This design was run with modified .lib files in place of the original ASAP7 PDK's. Gate delays, capacitances and power were changed (see the excerpt below), so these are not the results of the original ASAP7. The PDK's .lef, .gds and wire RC files are unchanged.

### src/rtl/lcd_nibble_controller_pkg.sv
// Shared definitions for the 4-bit HD44780 LCD sequencer: states, command codes,
// default 50 MHz timing and small helpers.
package lcd_nibble_controller_pkg;

    typedef enum logic [3:0] {
        ST_PWRUP,
        ST_INIT_SETUP,
        ST_INIT_EHI,
        ST_INIT_WAIT,
        ST_IDLE,
        ST_HI_SETUP,
        ST_HI_EHI,
        ST_GAP,
        ST_LO_SETUP,
        ST_LO_EHI,
        ST_POST_WAIT
    } lcd_state_e;

    localparam logic [7:0] CMD_CLEAR = 8'h01;
    localparam logic [7:0] CMD_HOME  = 8'h02;

    localparam int DEF_SETUP_CYC      = 2;
    localparam int DEF_E_HIGH_CYC     = 12;
    localparam int DEF_NIBBLE_GAP_CYC = 50;
    localparam int DEF_CMD_WAIT_CYC   = 2000;
    localparam int DEF_CLEAR_WAIT_CYC = 82000;
    localparam int DEF_INIT1_WAIT_CYC = 205000;
    localparam int DEF_INIT2_WAIT_CYC = 5000;
    localparam int DEF_POWERUP_CYC    = 750000;

    // Power-on nibble table {3,3,3,2}: three "8-bit mode" wakes, then switch to 4-bit.
    function automatic logic [3:0] init_nibble(input logic [1:0] idx);
        return (idx == 2'd3) ? 4'h2 : 4'h3;
    endfunction

    function automatic int max_int(input int x, input int y);
        return (x > y) ? x : y;
    endfunction

    // Clear and return-home take far longer than every other instruction.
    function automatic logic needs_long_wait(input logic rs, input logic [7:0] data);
        return !rs && ((data == CMD_CLEAR) || (data[7:1] == CMD_HOME[7:1]));
    endfunction

endpackage

### src/rtl/lcd_nibble_controller_delay_timer.sv
// Shared wait timer: a down-counter that loads on request and flags done at zero.
module lcd_nibble_controller_delay_timer #(
    parameter int               CNT_W   = 20,
    parameter logic [CNT_W-1:0] RST_VAL = '0
) (
    input  logic             clk_i,
    input  logic             rst_i,
    input  logic             load_i,
    input  logic [CNT_W-1:0] load_val_i,
    output logic             done_o
);

    logic [CNT_W-1:0] count_q;
    logic [CNT_W-1:0] count_d;

    // Holds at zero rather than wrapping; a fresh load restarts it.
    always_comb begin
        count_d = count_q;
        if (load_i) begin
            count_d = load_val_i;
        end else if (count_q != '0) begin
            count_d = count_q - CNT_W'(1);
        end
    end

    always_ff @(posedge clk_i or posedge rst_i) begin
        if (rst_i) begin
            count_q <= RST_VAL;
        end else begin
            count_q <= count_d;
        end
    end

    assign done_o = (count_q == '0);

endmodule

### src/rtl/lcd_nibble_controller.sv
// HD44780 4-bit bus sequencer: power-on init, then byte writes as two timed nibbles
// behind a valid/ready handshake. Write-only, all LCD pins registered.
//
// state      | meaning
// PWRUP      | power-up delay after reset release
// INIT_SETUP | init nibble on bus, e low
// INIT_EHI   | init nibble strobed, e high
// INIT_WAIT  | post-init-nibble delay (table-selected length)
// IDLE       | req_ready high, waiting for a byte
// HI_SETUP   | upper nibble on bus, e low
// HI_EHI     | upper nibble strobed
// GAP        | e low between nibbles
// LO_SETUP   | lower nibble on bus, e low
// LO_EHI     | lower nibble strobed
// POST_WAIT  | instruction execution time
module lcd_nibble_controller
    import lcd_nibble_controller_pkg::*;
#(
    parameter int SETUP_CYC      = DEF_SETUP_CYC,
    parameter int E_HIGH_CYC     = DEF_E_HIGH_CYC,
    parameter int NIBBLE_GAP_CYC = DEF_NIBBLE_GAP_CYC,
    parameter int CMD_WAIT_CYC   = DEF_CMD_WAIT_CYC,
    parameter int CLEAR_WAIT_CYC = DEF_CLEAR_WAIT_CYC,
    parameter int INIT1_WAIT_CYC = DEF_INIT1_WAIT_CYC,
    parameter int INIT2_WAIT_CYC = DEF_INIT2_WAIT_CYC,
    parameter int POWERUP_CYC    = DEF_POWERUP_CYC
) (
    input  logic       Clock,
    input  logic       Resetbtn,
    input  logic       req_valid,
    input  logic       req_rs,
    input  logic [7:0] req_data,
    output logic       req_ready,
    output logic       init_done,
    output logic       sf_e,
    output logic       e,
    output logic       rs,
    output logic       rw,
    output logic       d,
    output logic       c,
    output logic       b,
    output logic       a
);

    localparam int MAX_CYC = max_int(
        max_int(max_int(SETUP_CYC, E_HIGH_CYC), max_int(NIBBLE_GAP_CYC, CMD_WAIT_CYC)),
        max_int(max_int(CLEAR_WAIT_CYC, INIT1_WAIT_CYC), max_int(INIT2_WAIT_CYC, POWERUP_CYC)));
    localparam int CNT_W = $clog2(MAX_CYC + 1);

    typedef logic [CNT_W-1:0] cnt_t;

    // A state lasts (load + 1) cycles; zero or negative lengths collapse to one cycle.
    function automatic cnt_t len_to_load(input int n);
        return (n > 0) ? cnt_t'(n - 1) : '0;
    endfunction

    // Setup phases run SETUP_CYC+1 cycles, so e rises SETUP_CYC+1 after the bus changes.
    localparam cnt_t LD_SETUP = cnt_t'(SETUP_CYC);
    localparam cnt_t LD_EHI   = len_to_load(E_HIGH_CYC);
    // The whole e-low span between nibbles is NIBBLE_GAP_CYC, lower-nibble setup included.
    localparam cnt_t LD_GAP   = len_to_load(NIBBLE_GAP_CYC - SETUP_CYC - 1);
    localparam cnt_t LD_CMD   = len_to_load(CMD_WAIT_CYC);
    localparam cnt_t LD_CLEAR = len_to_load(CLEAR_WAIT_CYC);
    localparam cnt_t LD_INIT1 = len_to_load(INIT1_WAIT_CYC);
    localparam cnt_t LD_INIT2 = len_to_load(INIT2_WAIT_CYC);
    localparam cnt_t LD_PWRUP = len_to_load(POWERUP_CYC);

    function automatic cnt_t init_wait_ld(input logic [1:0] idx);
        case (idx)
            2'd0:    return LD_INIT1;
            2'd1:    return LD_INIT2;
            default: return LD_CMD;
        endcase
    endfunction

    lcd_state_e  state_q;
    logic [1:0]  idx_q;
    logic        e_q;
    logic        rs_q;
    logic [3:0]  nib_q;
    logic        ready_q;
    logic        init_done_q;
    logic [7:0]  data_q;

    logic        tmr_load;
    cnt_t        tmr_val;
    logic        tmr_done;

    lcd_nibble_controller_delay_timer #(
        .CNT_W   (CNT_W),
        .RST_VAL (LD_PWRUP)
    ) u_timer (
        .clk_i      (Clock),
        .rst_i      (Resetbtn),
        .load_i     (tmr_load),
        .load_val_i (tmr_val),
        .done_o     (tmr_done)
    );

    // Timer reload mirrors every FSM transition below, loading the next state's length.
    always_comb begin
        tmr_load = 1'b0;
        tmr_val  = '0;
        case (state_q)
            ST_PWRUP, ST_GAP: begin
                tmr_load = tmr_done;
                tmr_val  = LD_SETUP;
            end
            ST_INIT_SETUP, ST_HI_SETUP, ST_LO_SETUP: begin
                tmr_load = tmr_done;
                tmr_val  = LD_EHI;
            end
            ST_INIT_EHI: begin
                tmr_load = tmr_done;
                tmr_val  = init_wait_ld(idx_q);
            end
            ST_INIT_WAIT: begin
                tmr_load = tmr_done && (idx_q != 2'd3);
                tmr_val  = LD_SETUP;
            end
            ST_IDLE: begin
                tmr_load = req_valid && ready_q;
                tmr_val  = LD_SETUP;
            end
            ST_HI_EHI: begin
                tmr_load = tmr_done;
                tmr_val  = LD_GAP;
            end
            ST_LO_EHI: begin
                tmr_load = tmr_done;
                tmr_val  = needs_long_wait(rs_q, data_q) ? LD_CLEAR : LD_CMD;
            end
            default: begin
                tmr_load = 1'b0;
                tmr_val  = '0;
            end
        endcase
    end

    always_ff @(posedge Clock or posedge Resetbtn) begin
        if (Resetbtn) begin
            state_q     <= ST_PWRUP;
            idx_q       <= 2'd0;
            e_q         <= 1'b0;
            rs_q        <= 1'b0;
            nib_q       <= 4'h0;
            ready_q     <= 1'b0;
            init_done_q <= 1'b0;
            data_q      <= 8'h00;
        end else begin
            case (state_q)
                ST_PWRUP: if (tmr_done) begin
                    state_q <= ST_INIT_SETUP;
                    rs_q    <= 1'b0;
                    nib_q   <= init_nibble(idx_q);
                end
                ST_INIT_SETUP: if (tmr_done) begin
                    state_q <= ST_INIT_EHI;
                    e_q     <= 1'b1;
                end
                ST_INIT_EHI: if (tmr_done) begin
                    state_q <= ST_INIT_WAIT;
                    e_q     <= 1'b0;
                end
                ST_INIT_WAIT: if (tmr_done) begin
                    if (idx_q == 2'd3) begin
                        state_q     <= ST_IDLE;
                        ready_q     <= 1'b1;
                        init_done_q <= 1'b1;
                    end else begin
                        state_q <= ST_INIT_SETUP;
                        idx_q   <= idx_q + 2'd1;
                        nib_q   <= init_nibble(idx_q + 2'd1);
                    end
                end
                ST_IDLE: if (req_valid && ready_q) begin
                    state_q <= ST_HI_SETUP;
                    ready_q <= 1'b0;
                    data_q  <= req_data;
                    rs_q    <= req_rs;
                    nib_q   <= req_data[7:4];
                end
                ST_HI_SETUP: if (tmr_done) begin
                    state_q <= ST_HI_EHI;
                    e_q     <= 1'b1;
                end
                ST_HI_EHI: if (tmr_done) begin
                    state_q <= ST_GAP;
                    e_q     <= 1'b0;
                end
                ST_GAP: if (tmr_done) begin
                    state_q <= ST_LO_SETUP;
                    nib_q   <= data_q[3:0];
                end
                ST_LO_SETUP: if (tmr_done) begin
                    state_q <= ST_LO_EHI;
                    e_q     <= 1'b1;
                end
                ST_LO_EHI: if (tmr_done) begin
                    state_q <= ST_POST_WAIT;
                    e_q     <= 1'b0;
                end
                ST_POST_WAIT: if (tmr_done) begin
                    state_q <= ST_IDLE;
                    ready_q <= 1'b1;
                end
                default: begin
                    state_q <= ST_PWRUP;
                    e_q     <= 1'b0;
                    ready_q <= 1'b0;
                end
            endcase
        end
    end

    assign sf_e         = 1'b1;
    assign rw           = 1'b0;
    assign e            = e_q;
    assign rs           = rs_q;
    assign {d, c, b, a} = nib_q;
    assign req_ready    = ready_q;
    assign init_done    = init_done_q;

endmodule

### config.mk
export PLATFORM = asap7
export DESIGN_NAME = lcd_nibble_controller
export DESIGN_NICKNAME = d
export VERILOG_FILES = /design/src/rtl/lcd_nibble_controller_pkg.sv /design/src/rtl/lcd_nibble_controller_delay_timer.sv /design/src/rtl/lcd_nibble_controller.sv
export SDC_FILE = /design/constraint.sdc
export NUM_CORES = 1
export LEC_CHECK = 0
export ABC_AREA = 1
export BUFFER_PORTS_ARGS = -buffer_cell BUFx2_ASAP7_75t_R
export CAP_MARGIN = 20
export CORE_MARGIN = 1.2
export CORE_UTILIZATION = 55
export CORNER = WC
export CTS_BUF_LIST = BUFx8_ASAP7_75t_R
export DETAILED_ROUTE_END_ITERATION = 10
export PLACE_DENSITY = 0.82
export SLEW_MARGIN = 20
export SYNTH_ARGS = -nofsm -noshare
export SYNTH_HDL_FRONTEND = slang
export SYNTH_SLANG_ARGS = --single-unit
export WC_NLDM_LIB_FILES = /design/modified/asap7sc7p5t_AO_RVT_SS_nldm_211120.lib /design/modified/asap7sc7p5t_INVBUF_RVT_SS_nldm_220122.lib /design/modified/asap7sc7p5t_OA_RVT_SS_nldm_211120.lib /design/modified/asap7sc7p5t_SIMPLE_RVT_SS_nldm_211120.lib /design/modified/asap7sc7p5t_SEQ_RVT_SS_nldm_220123.lib
### constraint.sdc
# times in ps, capacitances in fF
create_clock -name Clock -period 720 [get_ports Clock]
set_input_delay 108 -clock Clock [delete_from_list [all_inputs] [get_ports Clock]]
set_output_delay 108 -clock Clock [all_outputs]
set_load 0.5 [all_outputs]
### asap7_excerpts/config.mk
# Some lines of asap7/config.mk
# The design's config.mk overrides what is set with ?=.
export DONT_USE_CELLS          = *x1p*_ASAP7* *xp*_ASAP7*
export DONT_USE_CELLS          += SDF* ICG*
export MIN_ROUTING_LAYER       ?= M2
export MIN_CLK_ROUTING_LAYER   ?= M4
export MAX_ROUTING_LAYER       ?= M7
### asap7_excerpts/tech.lef
# Some lines of asap7/lef/asap7_tech_1x_201209.lef
LAYER M2
  TYPE ROUTING ;
  DIRECTION HORIZONTAL ;
  WIDTH 0.018 ;
  PITCH 0.045 0.036 ;
END M2
LAYER M3
  TYPE ROUTING ;
  DIRECTION VERTICAL ;
  PITCH 0.036 ;
  WIDTH 0.018 ;
END M3
LAYER M4
  TYPE ROUTING ;
  DIRECTION HORIZONTAL ;
  PITCH 0.048 ;
  WIDTH 0.024 ;
END M4
LAYER M5
  TYPE ROUTING ;
  DIRECTION VERTICAL ;
  PITCH 0.048 ;
  WIDTH 0.024 ;
END M5
LAYER M6
  TYPE ROUTING ;
  DIRECTION HORIZONTAL ;
  PITCH 0.064 ;
  WIDTH 0.032 ;
END M6
LAYER M7
  TYPE ROUTING ;
  DIRECTION VERTICAL ;
  PITCH 0.064 ;
  WIDTH 0.032 ;
  TYPE ROUTING ;
  DIRECTION VERTICAL ;
END M7
# Some lines of asap7/lef/asap7sc7p5t_28_R_1x_220121a.lef
SITE asap7sc7p5t
  CLASS CORE ;
  SIZE 0.054 BY 0.270 ;
END asap7sc7p5t
### asap7_excerpts/setRC.tcl
# Some lines of asap7/setRC.tcl
# Resistance in kohm and capacitance in fF, per um of wire. Final timing uses extracted values instead.
set_layer_rc -layer M2 -resistance 4.62311E-02 -capacitance 1.84542E-01
set_layer_rc -layer M3 -resistance 3.63251E-02 -capacitance 1.53955E-01
set_layer_rc -layer M4 -resistance 2.03083E-02 -capacitance 1.89434E-01
set_layer_rc -layer M5 -resistance 1.93005E-02 -capacitance 1.71593E-01
set_layer_rc -layer M6 -resistance 1.18619E-02 -capacitance 1.76146E-01
set_layer_rc -layer M7 -resistance 1.25311E-02 -capacitance 1.47030E-01
set_wire_rc -signal -resistance 3.23151E-02 -capacitance 1.73323E-01
set_wire_rc -clock -resistance 5.13971E-02 -capacitance 1.44549E-01
### asap7_excerpts/modified/cells.lib
/* modified .lib (not the original values) */
/* Excerpt of the modified library that the flow read. Cells: for some kinds of gate, the type with
   the most instances after synthesis (run 1). It also covers part of the worst setup path after
   synthesis (run 1). Delay tables are given for some arcs of that path, cut to the rows and columns
   near its slews and loads. The other tables are samples, cut to their first index points. All
   files have the units and conditions of the first. Everything else is left out. */
/* /design/modified/asap7sc7p5t_AO_RVT_SS_nldm_211120.lib (modified) */
library (asap7sc7p5t_AO_RVT_SS_nldm_211120) {
  delay_model : table_lookup;
  capacitive_load_unit (1,ff);
  leakage_power_unit : "1pW";
  time_unit : "1ps";
  voltage_unit : "1V";
  nom_voltage : 0.63;
  lu_table_template (delay_template_7x7_x1) {
    variable_1 : input_net_transition;
    variable_2 : total_output_net_capacitance;
  }
  cell (AOI21x1_ASAP7_75t_R) {
    area : 0.11664;
    leakage_power () {
      value : 1338.49;
    }
    pin (Y) {
      direction : output;
      function : "(!A1 * !B) + (!A2 * !B)";
      timing () {
        related_pin : "A2";
        timing_sense : negative_unate;
        timing_type : combinational;
        cell_rise (delay_template_7x7_x1) {
          index_1 ("5, 10, 20");
          index_2 ("0.36, 0.72");
          values ( \
            "9.25807, 10.9801", \
            "10.2916, 12.0281", \
            "12.1538, 13.9284" \
          );
        }
      }
    }
    pin (A1) {
      direction : input;
      capacitance : 1.01916;
    }
    pin (A2) {
      direction : input;
      capacitance : 0.876498;
    }
    pin (B) {
      direction : input;
      capacitance : 1.05569;
    }
  }
}
/* /design/modified/asap7sc7p5t_INVBUF_RVT_SS_nldm_220122.lib (modified) */
library (asap7sc7p5t_INVBUF_RVT_SS_nldm_211120) {
  lu_table_template (delay_template_7x7_x1) {
    variable_1 : input_net_transition;
    variable_2 : total_output_net_capacitance;
  }
  cell (BUFx6f_ASAP7_75t_R) {
    area : 0.1458;
    leakage_power () {
      value : 2828.86;
    }
    pin (Y) {
      direction : output;
      function : "A";
      timing () {
        related_pin : "A";
        timing_sense : positive_unate;
        timing_type : combinational;
        cell_fall (delay_template_7x7_x1) {
          index_1 ("5, 10, 20, 40");
          index_2 ("5.76, 11.52");
          values ( \
            "17.699, 21.4166", \
            "18.9044, 22.5897", \
            "21.2471, 24.9731", \
            "25.8035, 29.5101" \
          );
        }
      }
    }
    pin (A) {
      direction : input;
      capacitance : 0.973739;
    }
  }
  cell (INVx1_ASAP7_75t_R) {
    area : 0.04374;
    leakage_power () {
      value : 417.223;
    }
    pin (Y) {
      direction : output;
      function : "!A";
      timing () {
        related_pin : "A";
        timing_sense : negative_unate;
        timing_type : combinational;
        cell_rise (delay_template_7x7_x1) {
          index_1 ("40, 80, 160");
          index_2 ("1.44, 2.88");
          values ( \
            "22.534, 31.0009", \
            "30.2413, 41.9362", \
            "40.2032, 56.5443" \
          );
        }
      }
    }
    pin (A) {
      direction : input;
      capacitance : 0.532465;
    }
  }
}
/* /design/modified/asap7sc7p5t_OA_RVT_SS_nldm_211120.lib (modified) */
library (asap7sc7p5t_OA_RVT_SS_nldm_211120) {
  lu_table_template (delay_template_7x7_x1) {
    variable_1 : input_net_transition;
    variable_2 : total_output_net_capacitance;
  }
  cell (OAI21x1_ASAP7_75t_R) {
    area : 0.11664;
    leakage_power () {
      value : 1221.89;
    }
    pin (Y) {
      direction : output;
      function : "(!A1 * !A2) + (!B)";
      timing () {
        related_pin : "A1";
        timing_sense : negative_unate;
        timing_type : combinational;
        cell_rise (delay_template_7x7_x1) {
          index_1 ("5, 10");
          index_2 ("0.72, 1.44");
          values ( \
            "13.9031, 18.2052", \
            "15.2011, 19.4827" \
          );
        }
      }
    }
    pin (A1) {
      direction : input;
      capacitance : 0.956263;
    }
    pin (A2) {
      direction : input;
      capacitance : 0.813161;
    }
    pin (B) {
      direction : input;
      capacitance : 1.08583;
    }
  }
}
/* /design/modified/asap7sc7p5t_SIMPLE_RVT_SS_nldm_211120.lib (modified) */
library (asap7sc7p5t_SIMPLE_RVT_SS_nldm_211120) {
  lu_table_template (delay_template_7x7_x1) {
    variable_1 : input_net_transition;
    variable_2 : total_output_net_capacitance;
  }
  power_lut_template (power_template_7x7_x1) {
    variable_1 : input_transition_time;
    variable_2 : total_output_net_capacitance;
  }
  cell (AND3x1_ASAP7_75t_R) {
    area : 0.08748;
    leakage_power () {
      value : 1055.46;
    }
    pin (Y) {
      direction : output;
      function : "(A * B * C)";
      timing () {
        related_pin : "A";
        timing_sense : positive_unate;
        timing_type : combinational;
        cell_rise (delay_template_7x7_x1) {
          index_1 ("5, 10");
          index_2 ("0.72, 1.44, 2.88");
          values ( \
            "34.952, 41.3103, 52.341", \
            "36.2714, 42.5922, 53.6544" \
          );
        }
      }
    }
    pin (A) {
      direction : input;
      capacitance : 0.565128;
    }
    pin (B) {
      direction : input;
      capacitance : 0.526467;
    }
    pin (C) {
      direction : input;
      capacitance : 0.525653;
    }
  }
  cell (NAND2x1_ASAP7_75t_R) {
    area : 0.08748;
    leakage_power () {
      value : 520.149;
    }
    pin (Y) {
      direction : output;
      function : "(!A) + (!B)";
      internal_power () {
        related_pin : "B";
        rise_power (power_template_7x7_x1) {
          index_1 ("5, 10, 20");
          index_2 ("0.72, 1.44, 2.88");
          values ( \
            "0.125416, 0.129338, 0.132192", \
            "0.120265, 0.125177, 0.128579", \
            "0.116265, 0.118914, 0.123874" \
          );
        }
      }
    }
    pin (A) {
      direction : input;
      capacitance : 0.91565;
    }
    pin (B) {
      direction : input;
      capacitance : 0.9152;
    }
  }
  cell (NAND2x2_ASAP7_75t_R) {
    area : 0.1458;
    pin (Y) {
      direction : output;
      function : "(!A) + (!B)";
      timing () {
        related_pin : "B";
        timing_sense : negative_unate;
        timing_type : combinational;
        cell_rise (delay_template_7x7_x1) {
          index_1 ("10, 20");
          index_2 ("1.44, 2.88, 5.76");
          values ( \
            "8.96666, 12.0884, 17.997", \
            "11.155, 14.1725, 20.2203" \
          );
        }
      }
    }
    pin (A) {
      direction : input;
      capacitance : 1.77331;
    }
    pin (B) {
      direction : input;
      capacitance : 1.89184;
    }
  }
  cell (NOR2x1_ASAP7_75t_R) {
    area : 0.08748;
    leakage_power () {
      value : 879.144;
    }
    pin (Y) {
      direction : output;
      function : "(!A * !B)";
      timing () {
        related_pin : "A";
        timing_sense : negative_unate;
        timing_type : combinational;
        cell_fall (delay_template_7x7_x1) {
          index_1 ("10, 20, 40");
          index_2 ("0.72, 1.44, 2.88");
          values ( \
            "9.3315, 11.8461, 16.7053", \
            "11.8359, 14.3602, 19.2124", \
            "16.0879, 19.2745, 24.4529" \
          );
        }
      }
      internal_power () {
        related_pin : "B";
        rise_power (power_template_7x7_x1) {
          index_1 ("5, 10, 20");
          index_2 ("0.72, 1.44, 2.88");
          values ( \
            "0.159366, 0.161685, 0.162959", \
            "0.155093, 0.157875, 0.160203", \
            "0.151646, 0.153909, 0.157384" \
          );
        }
      }
    }
    pin (A) {
      direction : input;
      capacitance : 1.04363;
    }
    pin (B) {
      direction : input;
      capacitance : 1.06078;
    }
  }
  cell (OR2x2_ASAP7_75t_R) {
    area : 0.08748;
    leakage_power () {
      value : 1143.66;
    }
    pin (Y) {
      direction : output;
      function : "(A) + (B)";
      timing () {
        related_pin : "A";
        timing_sense : positive_unate;
        timing_type : combinational;
        cell_rise (delay_template_7x7_x1) {
          index_1 ("5, 10, 20");
          index_2 ("1.44, 2.88");
          values ( \
            "24.3843, 29.3443", \
            "26.1446, 31.0999", \
            "29.4798, 34.4224" \
          );
        }
      }
    }
    pin (A) {
      direction : input;
      capacitance : 0.364236;
    }
    pin (B) {
      direction : input;
      capacitance : 0.374852;
    }
  }
  cell (TIEHIx1_ASAP7_75t_R) {
    area : 0.04374;
    leakage_power () {
      value : 0.654542;
    }
    pin (H) {
      direction : output;
      function : "1";
    }
  }
  cell (XOR2x2_ASAP7_75t_R) {
    area : 0.16038;
    leakage_power () {
      value : 1448.27;
    }
    pin (Y) {
      direction : output;
      function : "(A * !B) + (!A * B)";
      timing () {
        related_pin : "A";
        timing_sense : positive_unate;
        timing_type : combinational;
        when : "!B";
        cell_rise (delay_template_7x7_x1) {
          index_1 ("5, 10");
          index_2 ("1.44, 2.88");
          values ( \
            "19.7619, 23.4146", \
            "20.6333, 24.2782" \
          );
        }
      }
    }
    pin (A) {
      direction : input;
      capacitance : 0.948926;
    }
    pin (B) {
      direction : input;
      capacitance : 1.00929;
    }
  }
}
/* /design/modified/asap7sc7p5t_SEQ_RVT_SS_nldm_220123.lib (modified) */
library (asap7sc7p5t_SEQ_RVT_SS_nldm_220123) {
  lu_table_template (delay_template_7x7) {
    variable_1 : input_net_transition;
    variable_2 : total_output_net_capacitance;
  }
  power_lut_template (passive_power_template_7x1) {
    variable_1 : input_transition_time;
  }
  cell (DFFASRHQNx1_ASAP7_75t_R) {
    area : 0.37908;
    leakage_power () {
      value : 1801.98;
    }
    pin (QN) {
      direction : output;
      function : "IQN";
      timing () {
        related_pin : "CLK";
        timing_sense : non_unate;
        timing_type : rising_edge;
        cell_fall (delay_template_7x7) {
          index_1 ("5, 10, 20");
          index_2 ("2.88, 5.76");
          values ( \
            "112.206, 134.4", \
            "114.21, 136.389", \
            "118.188, 140.376" \
          );
        }
      }
    }
    pin (CLK) {
      direction : input;
      capacitance : 0.464361;
      internal_power () {
        when : "(!D * !RESETN * !SETN * !QN)";
        rise_power (passive_power_template_7x1) {
          index_1 ("5, 10, 20");
          values ( \
            "0.295053, 0.292867, 0.289406" \
          );
        }
      }
    }
    pin (D) {
      direction : input;
      capacitance : 0.564758;
    }
    pin (RESETN) {
      direction : input;
      capacitance : 0.753307;
    }
    pin (SETN) {
      direction : input;
      capacitance : 1.09826;
    }
    ff (IQN,IQNN) {
      clear : "!SETN";
      clocked_on : "CLK";
      next_state : "!D";
      preset : "!RESETN";
    }
  }
}
(results with the modified .lib)
; ---- Word level (Yosys, flattened, before mapping)
; Index checks and enable logic that the tools add are counted.
[totals]
register_bits = 42
out_inout_bits = 10
wordCells = 106
[op_classes]
add_sub_neg = 2
n_eq_ne = 31
mux = 36
n_bitwise = 3
reduce_logical = 25
[ops]
columns = operator, n
row1 = $pmux W18 S5, 1
row2 = $mux W4, 16
row3 = $pmux W4 S11, 1
row4 = $mux W20, 2
row5 = $pmux W18 S2, 1
row6 = $ne A2 B2 Y1 const B, 14
row7 = $logic_not A20 Y1, 1
row8 = $reduce_bool A20 Y1, 1
row9 = $sub A20 B1 Y20 const B, 1
row10 = $mux W17, 1
row11 = $eq A4 B3 Y1 const B, 4
row12 = $pmux W4 S4, 1
row13 = $eq A4 B4 Y1 const B, 3
row14 = $reduce_and A3 Y1, 4
row15 = $reduce_and A11 Y1, 1
row16 = $eq A4 B2 Y1 const B, 2
row17 = $eq A8 B1 Y1 const B, 1
row18 = $mux W1, 8
row19 = $reduce_or A8 Y1, 1
row20 = $eq A7 B1 Y1 const B, 1
row21 = $pmux W1 S3, 2
row22 = $reduce_and A6 Y1, 1
row23 = $reduce_or A3 Y1, 2
row24 = $reduce_and A5 Y1, 1
row25 = 19 further kinds, 26

; ---- Longest topological paths before layout
; Gate-level depths: netlist (run 1).
[logic_depth]
depth_word = 6
depth_mapped = 12
ltp_nobuf = 9

; ---- Hierarchy
; Synthesis (run 1) repeated with hierarchy kept, for this count alone.
[unflattened]
cells_unflattened = 375
hier_area_um2 = 49.018
[modules_own_cells]
columns = module, n_inst, cells_each, area_each_um2, seq_area_each_um2
row1 = lcd_nibble_controller, 1, 208, 27.031, 8.340
row2 = lcd_nibble_controller_delay_timer, 1, 167, 21.987, 7.582

; ---- Worst setup path after synthesis (run 1)
; Ideal clock, no wire load.
[synth_timing]
path_type = reg2reg
startpoint = register state_q[0]
endpoint = register u_timer.count_q[16]
arrival_time_ps = 329.7
slack_ps = 349.3
stages_incl_launch_ff = 12
path_buffers = 2
synth_period_minus_slack_ps = 370.7
cell_sequence = DFFASRHQNx1 INVx1 NAND2x1 NOR2x2 NOR2x1 NAND2x2 AOI21x1 BUFx6f INVx3 BUFx12f NAND2x1 AOI21x1
[synth_between]
elab_chain_len = 4
elab_cells_between_ends = 17
[synth_rtl]
columns = item, line_no
row1 = start: declaration, lcd_nibble_controller.sv:76  ; lcd_state_e state_q;
row2 = start signal: assignment, lcd_nibble_controller.sv:142  ; state_q <= ST_PWRUP;
row3 = start signal: assignment, lcd_nibble_controller.sv:153  ; state_q <= ST_INIT_SETUP;
row4 = start signal: assignment, lcd_nibble_controller.sv:158  ; state_q <= ST_INIT_EHI;
row5 = $eq A4 B4 Y1 (tied with other cells), lcd_nibble_controller.sv:104  ; case (state_q)
row6 = $reduce_or A8 Y1 (no source line) (tied with other cells), n/a
row7 = $pmux W1 S3 or $pmux W18 S5 (tied branches), lcd_nibble_controller.sv:104
row8 = $mux W20 or $reduce_bool A2 Y1 (tied branches), n/a
row9 = end signal: assignment, lcd_nibble_controller_delay_timer.sv:30  ; count_q <= count_d;
row10 = end: declaration, lcd_nibble_controller_delay_timer.sv:13  ; logic [CNT_W-1:0] count_q;
; Parallel ways exist; a longest one is shown, timed or not.
; A chain may end at the register's enable or synchronous reset.

; ---- Worst setup path after layout (run 1)
[layout_timing]
startpoint = register state_q[3]
endpoint = register u_timer.count_q[9]
; Same word-level chain as after synthesis.

; ---- Use of the excerpt's cells after synthesis (run 1)
[synth_cell_usage]
columns = cell_type, n, total_area_um2
row1 = NAND2x1, 74, 6.474
row2 = NOR2x1, 45, 3.937
row3 = DFFASRHQNx1, 42, 15.921
row4 = INVx1, 33, 1.443
row5 = AOI21x1, 21, 2.449
row6 = OAI21x1, 14, 1.633
row7 = XOR2x2, 9, 1.443
row8 = NAND2x2, 8, 1.166
row9 = AND3x1, 6, 0.525
row10 = BUFx6f, 4, 0.583
row11 = OR2x2, 2, 0.175
row12 = TIEHIx1, 1, 0.044
row13 = other types (22), 77, 9.637
row14 = all cells, 336, 45.431

; ---- Worst setup path after synthesis (run 1), arc by arc
; Ideal clock, no wire load.
[synth_path_start]
path_type = reg2reg
launch_clk_at_ps = 0.0
[synth_arcs]
columns = cell_type, pins, edge_in_out, input_slew_ps, load_cap_fF, arc_delay_ps
row1 = DFFASRHQNx1, CLK to QN, rise to fall, 0.0, 4.87, 125.5
row2 = INVx1, A to Y, fall to rise, 85.0, 2.75, 41.7
row3 = NAND2x1, B to Y, rise to fall, 50.3, 3.20, 21.8
row4 = NOR2x2, B to Y, fall to rise, 26.3, 4.53, 19.5
row5 = NOR2x1, A to Y, rise to fall, 28.1, 1.89, 17.9
row6 = NAND2x2, B to Y, fall to rise, 19.9, 4.31, 17.2
row7 = AOI21x1, A1 to Y, rise to fall, 26.1, 0.97, 13.9
row8 = BUFx6f, A to Y, fall to fall, 15.9, 8.85, 22.3
row9 = INVx3, A to Y, fall to rise, 14.6, 2.81, 12.0
row10 = BUFx12f, A to Y, rise to rise, 14.8, 9.44, 17.9
row11 = NAND2x1, A to Y, rise to fall, 12.2, 0.87, 8.4
row12 = AOI21x1, A2 to Y, fall to rise, 11.4, 0.56, 11.5
[synth_path_end]
arrival_time_ps = 329.7
required_ps = 679.0
slack_ps = 349.3

(results with the modified .lib)
==> impl_metrics.ini, run 1 <==
[power_and_ir_drop]
switchingPower_mw = 0.0216
intPower_mw = 0.0691
clkPwrFrac_pct = 40.7
p_leak_nw = 330
vdd_drop_max_mv = 0.890
swShare_pct = 23.7
pwr-share-seq_pct = 55.1
combPwrFrac_pct = 4.2
power.density_mw_per_mm2 = 1800

[die]
initial_utilization_pct = 56.5
die_area_um2 = 132
dieWidth_um = 11.5
placementRows = 33
core_region_area_um2 = 80.4
num_io_pins = 22
die_height_um = 11.5

[yosys]
synth.largest_area_cell = DFFASRHQNx1
yosysMostFrequentCell = NAND2x1
ys_warn_count = 1
netlist.area_leader.share_pct = 35.0
synthCells = 336
ys_ff_latch = 42
synth.distinct_cells = 34
yosys_most_used_dff = DFFASRHQNx1
synthArstFlopShare_pct = 100
synth-seq-area-share_pct = 35.0
yosys-top-cells-count = NAND2x1 (74), NOR2x1 (45), DFFASRHQNx1 (42)
netlist_area_um2 = 45.4
synthTopCellsByArea = DFFASRHQNx1 (35%), NAND2x1 (14%), NOR2x1 (8.7%)
syn_area_per_cell_um2 = 0.135

[finish]
drive_above_1_share_pct = 16.8
regArea_um2 = 15.9
finalNetCount = 409
diodes = 0
multiInputGateArea_um2 = 25.9
final_design_area_no_fill_um2 = 50.6
area_growth_pct = 11.3
fillers = 437
final_util_pct = 62.9

[sta]
setup_violations = 0
max_slew_margin_pct = 52.0
rsz0062_at_grt = false
fmax_mhz = 2180
setup_tns_ps = 0
min_period_over_period_pct = 63.7
worst_slew_pin_slew_ps = 154
whs_ps = 72.7
min_period_ps = 459
hold_violations = 0
fin_skew_ps = 2.84
slew_viol_final = 0
timing.final.ws_setup_ps = 261

[route]
wl_m2_um = 271
detail_route.first_pass.iterations = 2
wl_m3_um = 405
routedWlPerCell_um = 1.61
antenna_left = 0
drc_errors = 0
drt_iter0_markers = 38
via_per_inst = 6.11
wl_m4_um = 51
vias = 2836
wirelength_um = 746

[global_routing]
grt_max_degree = 43
overflow = 0
grt_pass1_wl_mm = 1.29
grt_usage_pct = 7.30
first_global_vias = 2820

[clock_tree]
cts_resized = 0
postCtsSetupBuffers = 0
cts.htree.levels = 2
cts.sinks = 42
cts_tree = built
root_buffer = BUFx8
cts_buffer_depth = 2
hold_buffers = 0
numCtsBuffers = 5
cts.reportedPaths.clkPinSlew_ps = 17
clk_latency_ps = 44

[worst_setup_path]
cp_data_arrival_time_ps = 467
cp_slowest_cell = DFFASRHQNx1
slowest_delay_ps = 145
crit_chain = INVx5, NOR2x1, AND3x2, BUFx3, AOI21x1, BUFx6f, INVx3, NAND2x1, AOI21x1
cp_common_cell = AOI21x1
crit_path_max_fanout = 21
path_class = reg -> reg
worst_setup_path_end_kind = register
cp.required_ps = 728
start_kind = register

[place]
dpl.hpwl_um = 591
place_congestion = 0.557
port_buffers = 19
pre_cts_ws_ps = 265
place_area_um2 = 49.5

[run]
drv_cap = 0

[run_status]
status = completed

[min_path]
min_path_type = in -> reg
## stage by stage
step | instances | total power, mW
2_1_floorplan | 378 | 0.0538
3_3_place_gp | 454 | 0.0548
3_5_place_dp | 456 | 0.0548
4_1_cts | 464 | 0.0912
5_1_grt | 464 | 0.0933
6_report | 464 | 0.0911
## power groups by stage
stage	combinational, mW	sequential [mW]	clock [mW]
finish	0.00386	0.0502	0.0371
global route	0.00418	0.0501	0.0390
CTS	0.00380	0.0502	0.0372
detailed placement	0.00380	0.0510	0
global placement	0.00377	0.0510	0
floorplan	0.00274	0.0511	0
## kinds of logic (layout without fill, tap and decap cells)
| logic type | Yosys count | in the layout | share of synthesized area (%) |
|---|---|---|---|
| flops | 42 | 42 | 35.0 |
| simple gates | 165 | 165 | 37.3 |
| buf+inv | 51 | 71 | 7.67 |
| compound gates | 63 | 63 | 15.2 |
| xor+xnor | 13 | 13 | 4.59 |
| other cells | 2 | 44 | 0.193 |
## per-layer routing
metal,track usage (%),up-vias,part of all wire [%]
M6,0,0,0
M4,1.65,19,6.8
M7,0,-,0
M3,16.0,113,54
M1,-,1135,-
M5,1.67,0,2.3
M2,15.9,1569,36
## layout by cell type (no fill, tap or decap)
master	Yosys	routed
TIEHIx1	1	43
INVx1	33	34
XOR2x2	9	9
AO32x1	2	2
XNOR2x2	4	4
INVx2	3	4
OR3x1	2	2
DFFASRHQNx1	42	42
NAND2x2	8	8
AOI21x1	21	21
AO221x1	1	1
NAND3x2	1	1
AO21x1	21	21
INVx4	1	2
NOR3x1	6	6
AOI22x1	1	1
NOR2x1	45	45
OAI21x1	14	14
AOI211x1	1	1
TIELOx1	1	1
NAND3x1	15	15
INVx3	2	2
NOR2x2	5	5
AND3x1	6	6
BUFx6f	4	2
INVx5	1	1
BUFx8	0	5
OR2x2	2	2
OAI22x1	2	2
BUFx3	1	2
BUFx2	3	19
AND3x2	1	1
NAND2x1	74	74
## critical path, delay by kind of cell (launching register included)
kind,cells,cell delay [ps]
AOI/OAI and AO/OA,2,47
and+or+nand+nor,3,91
DFF,1,145
buffers and inverters,4,133
## state kept, by name, summed over array words and instances, names as in the netlist
name and flops:
data_q 8, e 1, idx_q 2, init_done 1, nib_q 4, req_ready 1, rs 1, state_q 4
u_timer.count_q 20
## path summary, 6_finish.rpt
path / from / endpoint / slack [ps] / depth (start not counted)
worst min-delay path: req_rs / rs / 73 / 3
worst min register to register: nib_q[2] / nib_q[2] / 89 / 3
worst max register to register: state_q[3] / u_timer.count_q[9] / 261 / 9
worst max-delay path: state_q[3] / u_timer.count_q[9] / 261 / 9
max in group asynchronous: Resetbtn / u_timer.count_q[3] / 535 / 3
min in group asynchronous: Resetbtn / u_timer.count_q[15] / 97 / 3
## area by class of cell
type / count / area share, %
Sequential cell: 42 / 31.5
Tie cell: 44 / 3.81
Inverter: 40 / 3.89
Timing Repair Buffer: 23 / 3.66
Tap cell: 66 / 3.81
Multi-Input combinational cell: 241 / 51.3
Clock inverter: 3 / 0.346
Clock buffer: 5 / 1.73
No activity file was read; power rests on OpenSTA's default activity.
==> inputs of run 2 (changes only) <==
ABC_AREA = 0   (was 1)
PLACE_DENSITY = 0.85   (was 0.82)
clock period = 417 ps   (was 720 ps; I/O delays follow)
(results with the modified .lib)
==> impl_metrics.ini, run 2 <==
[global_routing]
grt_max_degree = 23
first_global_vias = 2864
grt_usage_pct = 8.50
grt_pass1_wl_mm = 1.35
overflow = 0

[yosys]
yosys_most_used_dff = DFFASRHQNx1
yosys.area_share.simple_pct = 19.3
yosys-top-cells-count = DFFASRHQNx1 (42), OA21x2 (29), AND2x2 (24), INVx1 (24), BUFx2 (23)
synth.distinct_cells = 34
synthCells = 289
synth-compound-area-share_pct = 28.7
synthAdderAreaFrac_pct = 0
synthTopCellsByArea = DFFASRHQNx1 (39%), OA21x2 (7.3%), AND2x2 (5.2%)
synth_comb_area_leader = compound AO/OA/AOI/OAI gates
syn_area_per_cell_um2 = 0.140
synth_xor_area_share_pct = 5.16
ys_ff_latch = 42
ys_warn_count = 1
netlist_area_um2 = 40.4
synthArstFlopShare_pct = 100
netlist.area_leader.share_pct = 39.4
synth.largest_area_cell = DFFASRHQNx1
yosysMostFrequentCell = DFFASRHQNx1
synth-seq-area-share_pct = 39.4

[route]
routedWlPerCell_um = 1.86
via_per_inst = 7.01
vias = 3120
wirelength_um = 827
drc_errors = 0
antenna_left = 0
detail_route.first_pass.iterations = 4
drt_iter0_markers = 45

[finish]
final_cell_mix = BUFx3 (49), TIEHIx1 (43), DFFASRHQNx1 (42), OA21x2 (29)
diodes = 0
area_growth_pct = 21.9
final_common_cell = BUFx3
largest_reg_flops = 20
final_design_area_no_fill_um2 = 49.3
top_regs = u_timer.count_q x20, data_q x8
finalNetCount = 394
top_register = u_timer.count_q
final_util_pct = 69.4
drive_above_1_share_pct = 42.3

[sta]
worst_slew_pin_slew_ps = 155
min_period_over_period_pct = 98.1
slew_viol_final = 0
fin_skew_ps = 3.67
setup_violations = 0
hold_violations = 0
rsz0062_at_grt = true
fmax_mhz = 2440
min_period_ps = 409
max_slew_margin_pct = 51.5

[power_and_ir_drop]
combPwrFrac_pct = 4.3
vdd_drop_max_mv = 2.01
clkPwrFrac_pct = 41.0
p_leak_nw = 393
pwr-share-seq_pct = 54.7
switchingPower_mw = 0.0396
swShare_pct = 24.2
power.density_mw_per_mm2 = 3320
intPower_mw = 0.124

[worst_setup_path]
r2r-end = u_timer.count_q[16]
crit_chain = AND5x2, AND4x2, BUFx3, AND4x2, OR2x2, OA211x2
cp_data_arrival_time_ps = 420
crit_path_max_fanout = 4
worst_setup_path_end_kind = register
r2r_start = u_timer.count_q[0]
r2r_setup_slack_ps = 8
start_kind = register
cp.required_ps = 428
reg2regPathDepth = 6
path_class = reg -> reg
cp_slowest_cell = DFFASRHQNx1
crit_family = simple AND/OR/NAND/NOR gates
cp_num_buf_inv = 1
cp_common_cell = AND4x2
startpoint = u_timer.count_q[0]
slowest_delay_ps = 98

[die]
placementRows = 31
dieWidth_um = 11.0
die_height_um = 11.0
die_area_um2 = 120
num_io_pins = 22
core_region_area_um2 = 71.0
initial_utilization_pct = 57.0

[place]
port_buffers = 19
dpl.hpwl_um = 645
place_congestion = 0.587
place_area_um2 = 47.5

[run_status]
status = completed

[clock_tree]
cts_tree = built
numCtsBuffers = 5
cts_buffer_depth = 2
cts.htree.levels = 2
cts.sinks = 42
root_buffer = BUFx8
clk_latency_ps = 45
cts.reportedPaths.clkPinSlew_ps = 18

[min_path]
min_path_type = in -> async

[run]
drv_cap = 0
## run 2: changes by cell type in the layout (fill, tap and decap cells not counted), sizes merged, moves of 11 or more
cell	previous run	this run
NAND2	82	17
AND2	0	24
BUF	28	74
NOR2	50	7
AND4	0	11
OA21	0	29
AOI21	21	7
NAND3	16	1
INV	43	27
## run 2: layout make-up
| cell class | instances | area (um^2) |
|---|---|---|
| tie | 44 | 1.92 |
| clock inverter | 3 | 0.233 |
| tap | 62 | 1.81 |
| timing repair buffer | 69 | 5.82 |
| sequential | 42 | 15.9 |
| multi-input combinational | 196 | 21.6 |
| fill | 338 | 21.7 |
| clock buffer | 5 | 0.875 |
| inverter | 24 | 1.06 |
## run 2: cells by family after synthesis
family                 count (synthesis)
AND/OR/NAND/NOR                       83
flip-flops                            42
other                                  2
buffers and inverters                 49
XOR/XNOR                              13
AO/OA/AOI/OAI                        100
## run 2: worst register-to-register path: cells and delay by family, from the launching register on
kind / cells / stage delay [ps]
and+or+nand+nor: 4 / 218
DFF: 1 / 98
AOI/OAI and AO/OA: 1 / 37
buffers and inverters: 1 / 22
## run 2: how the worst max path moves through the flow
stage	endpoint	slack (ps)	cells after the start
2_1_floorplan	u_timer.count_q[16]	-43	7
3_3_place_gp	u_timer.count_q[15]	7	6
3_5_place_dp	u_timer.count_q[15]	-5	6
4_1_cts	u_timer.count_q[16]	2	6
5_1_grt	u_timer.count_q[16]	-0.7	6
6_report	u_timer.count_q[16]	8	6
## run 2: timing repair
action | 4_1_cts | 5_1_grt
setup buffers | 2 | 4
endpoints found under the setup margin | 1 | 8
hold buffers | 0 | 0
pin swaps | 1 | 5
gates resized for setup | 0 | 2
## run 2: per-layer routing
metal / GRT usage (%) / vias up / routed length (um)
M7: 0 / - / 0
M6: 0 / 0 / 0
M5: 2.35 / 0 / 25
M4: 1.84 / 32 / 84
M3: 17.9 / 216 / 434
M2: 19.0 / 1717 / 283
M1: - / 1155 / -
## run 2: per-stage QoR
| step | power [mW] | hold slack [ps] | instances | TNS [ps] | worst slack [ps] |
|---|---|---|---|---|---|
| 5_1_grt | 0.166 | 39.4 | 445 | -0.707 | -0.707 |
| 6_report | 0.164 | 38.2 | 445 | 0 | 7.88 |
| 2_1_floorplan | 0.0961 | 71.1 | 331 | -154 | -43.5 |
| 4_1_cts | 0.163 | 38.9 | 441 | 0 | 1.68 |
| 3_5_place_dp | 0.0981 | 81.5 | 431 | -4.97 | -4.97 |
| 3_3_place_gp | 0.0981 | 83.0 | 431 | 0 | 7.10 |
## run 2: power groups by stage
stage	clock network, mW	logic (mW)	registers, mW
6_report	0.0671	0.00699	0.0896
5_1_grt	0.0691	0.00756	0.0895
4_1_cts	0.0666	0.00683	0.0897
3_5_place_dp	0	0.00681	0.0913
3_3_place_gp	0	0.00680	0.0913
2_1_floorplan	0	0.00467	0.0915
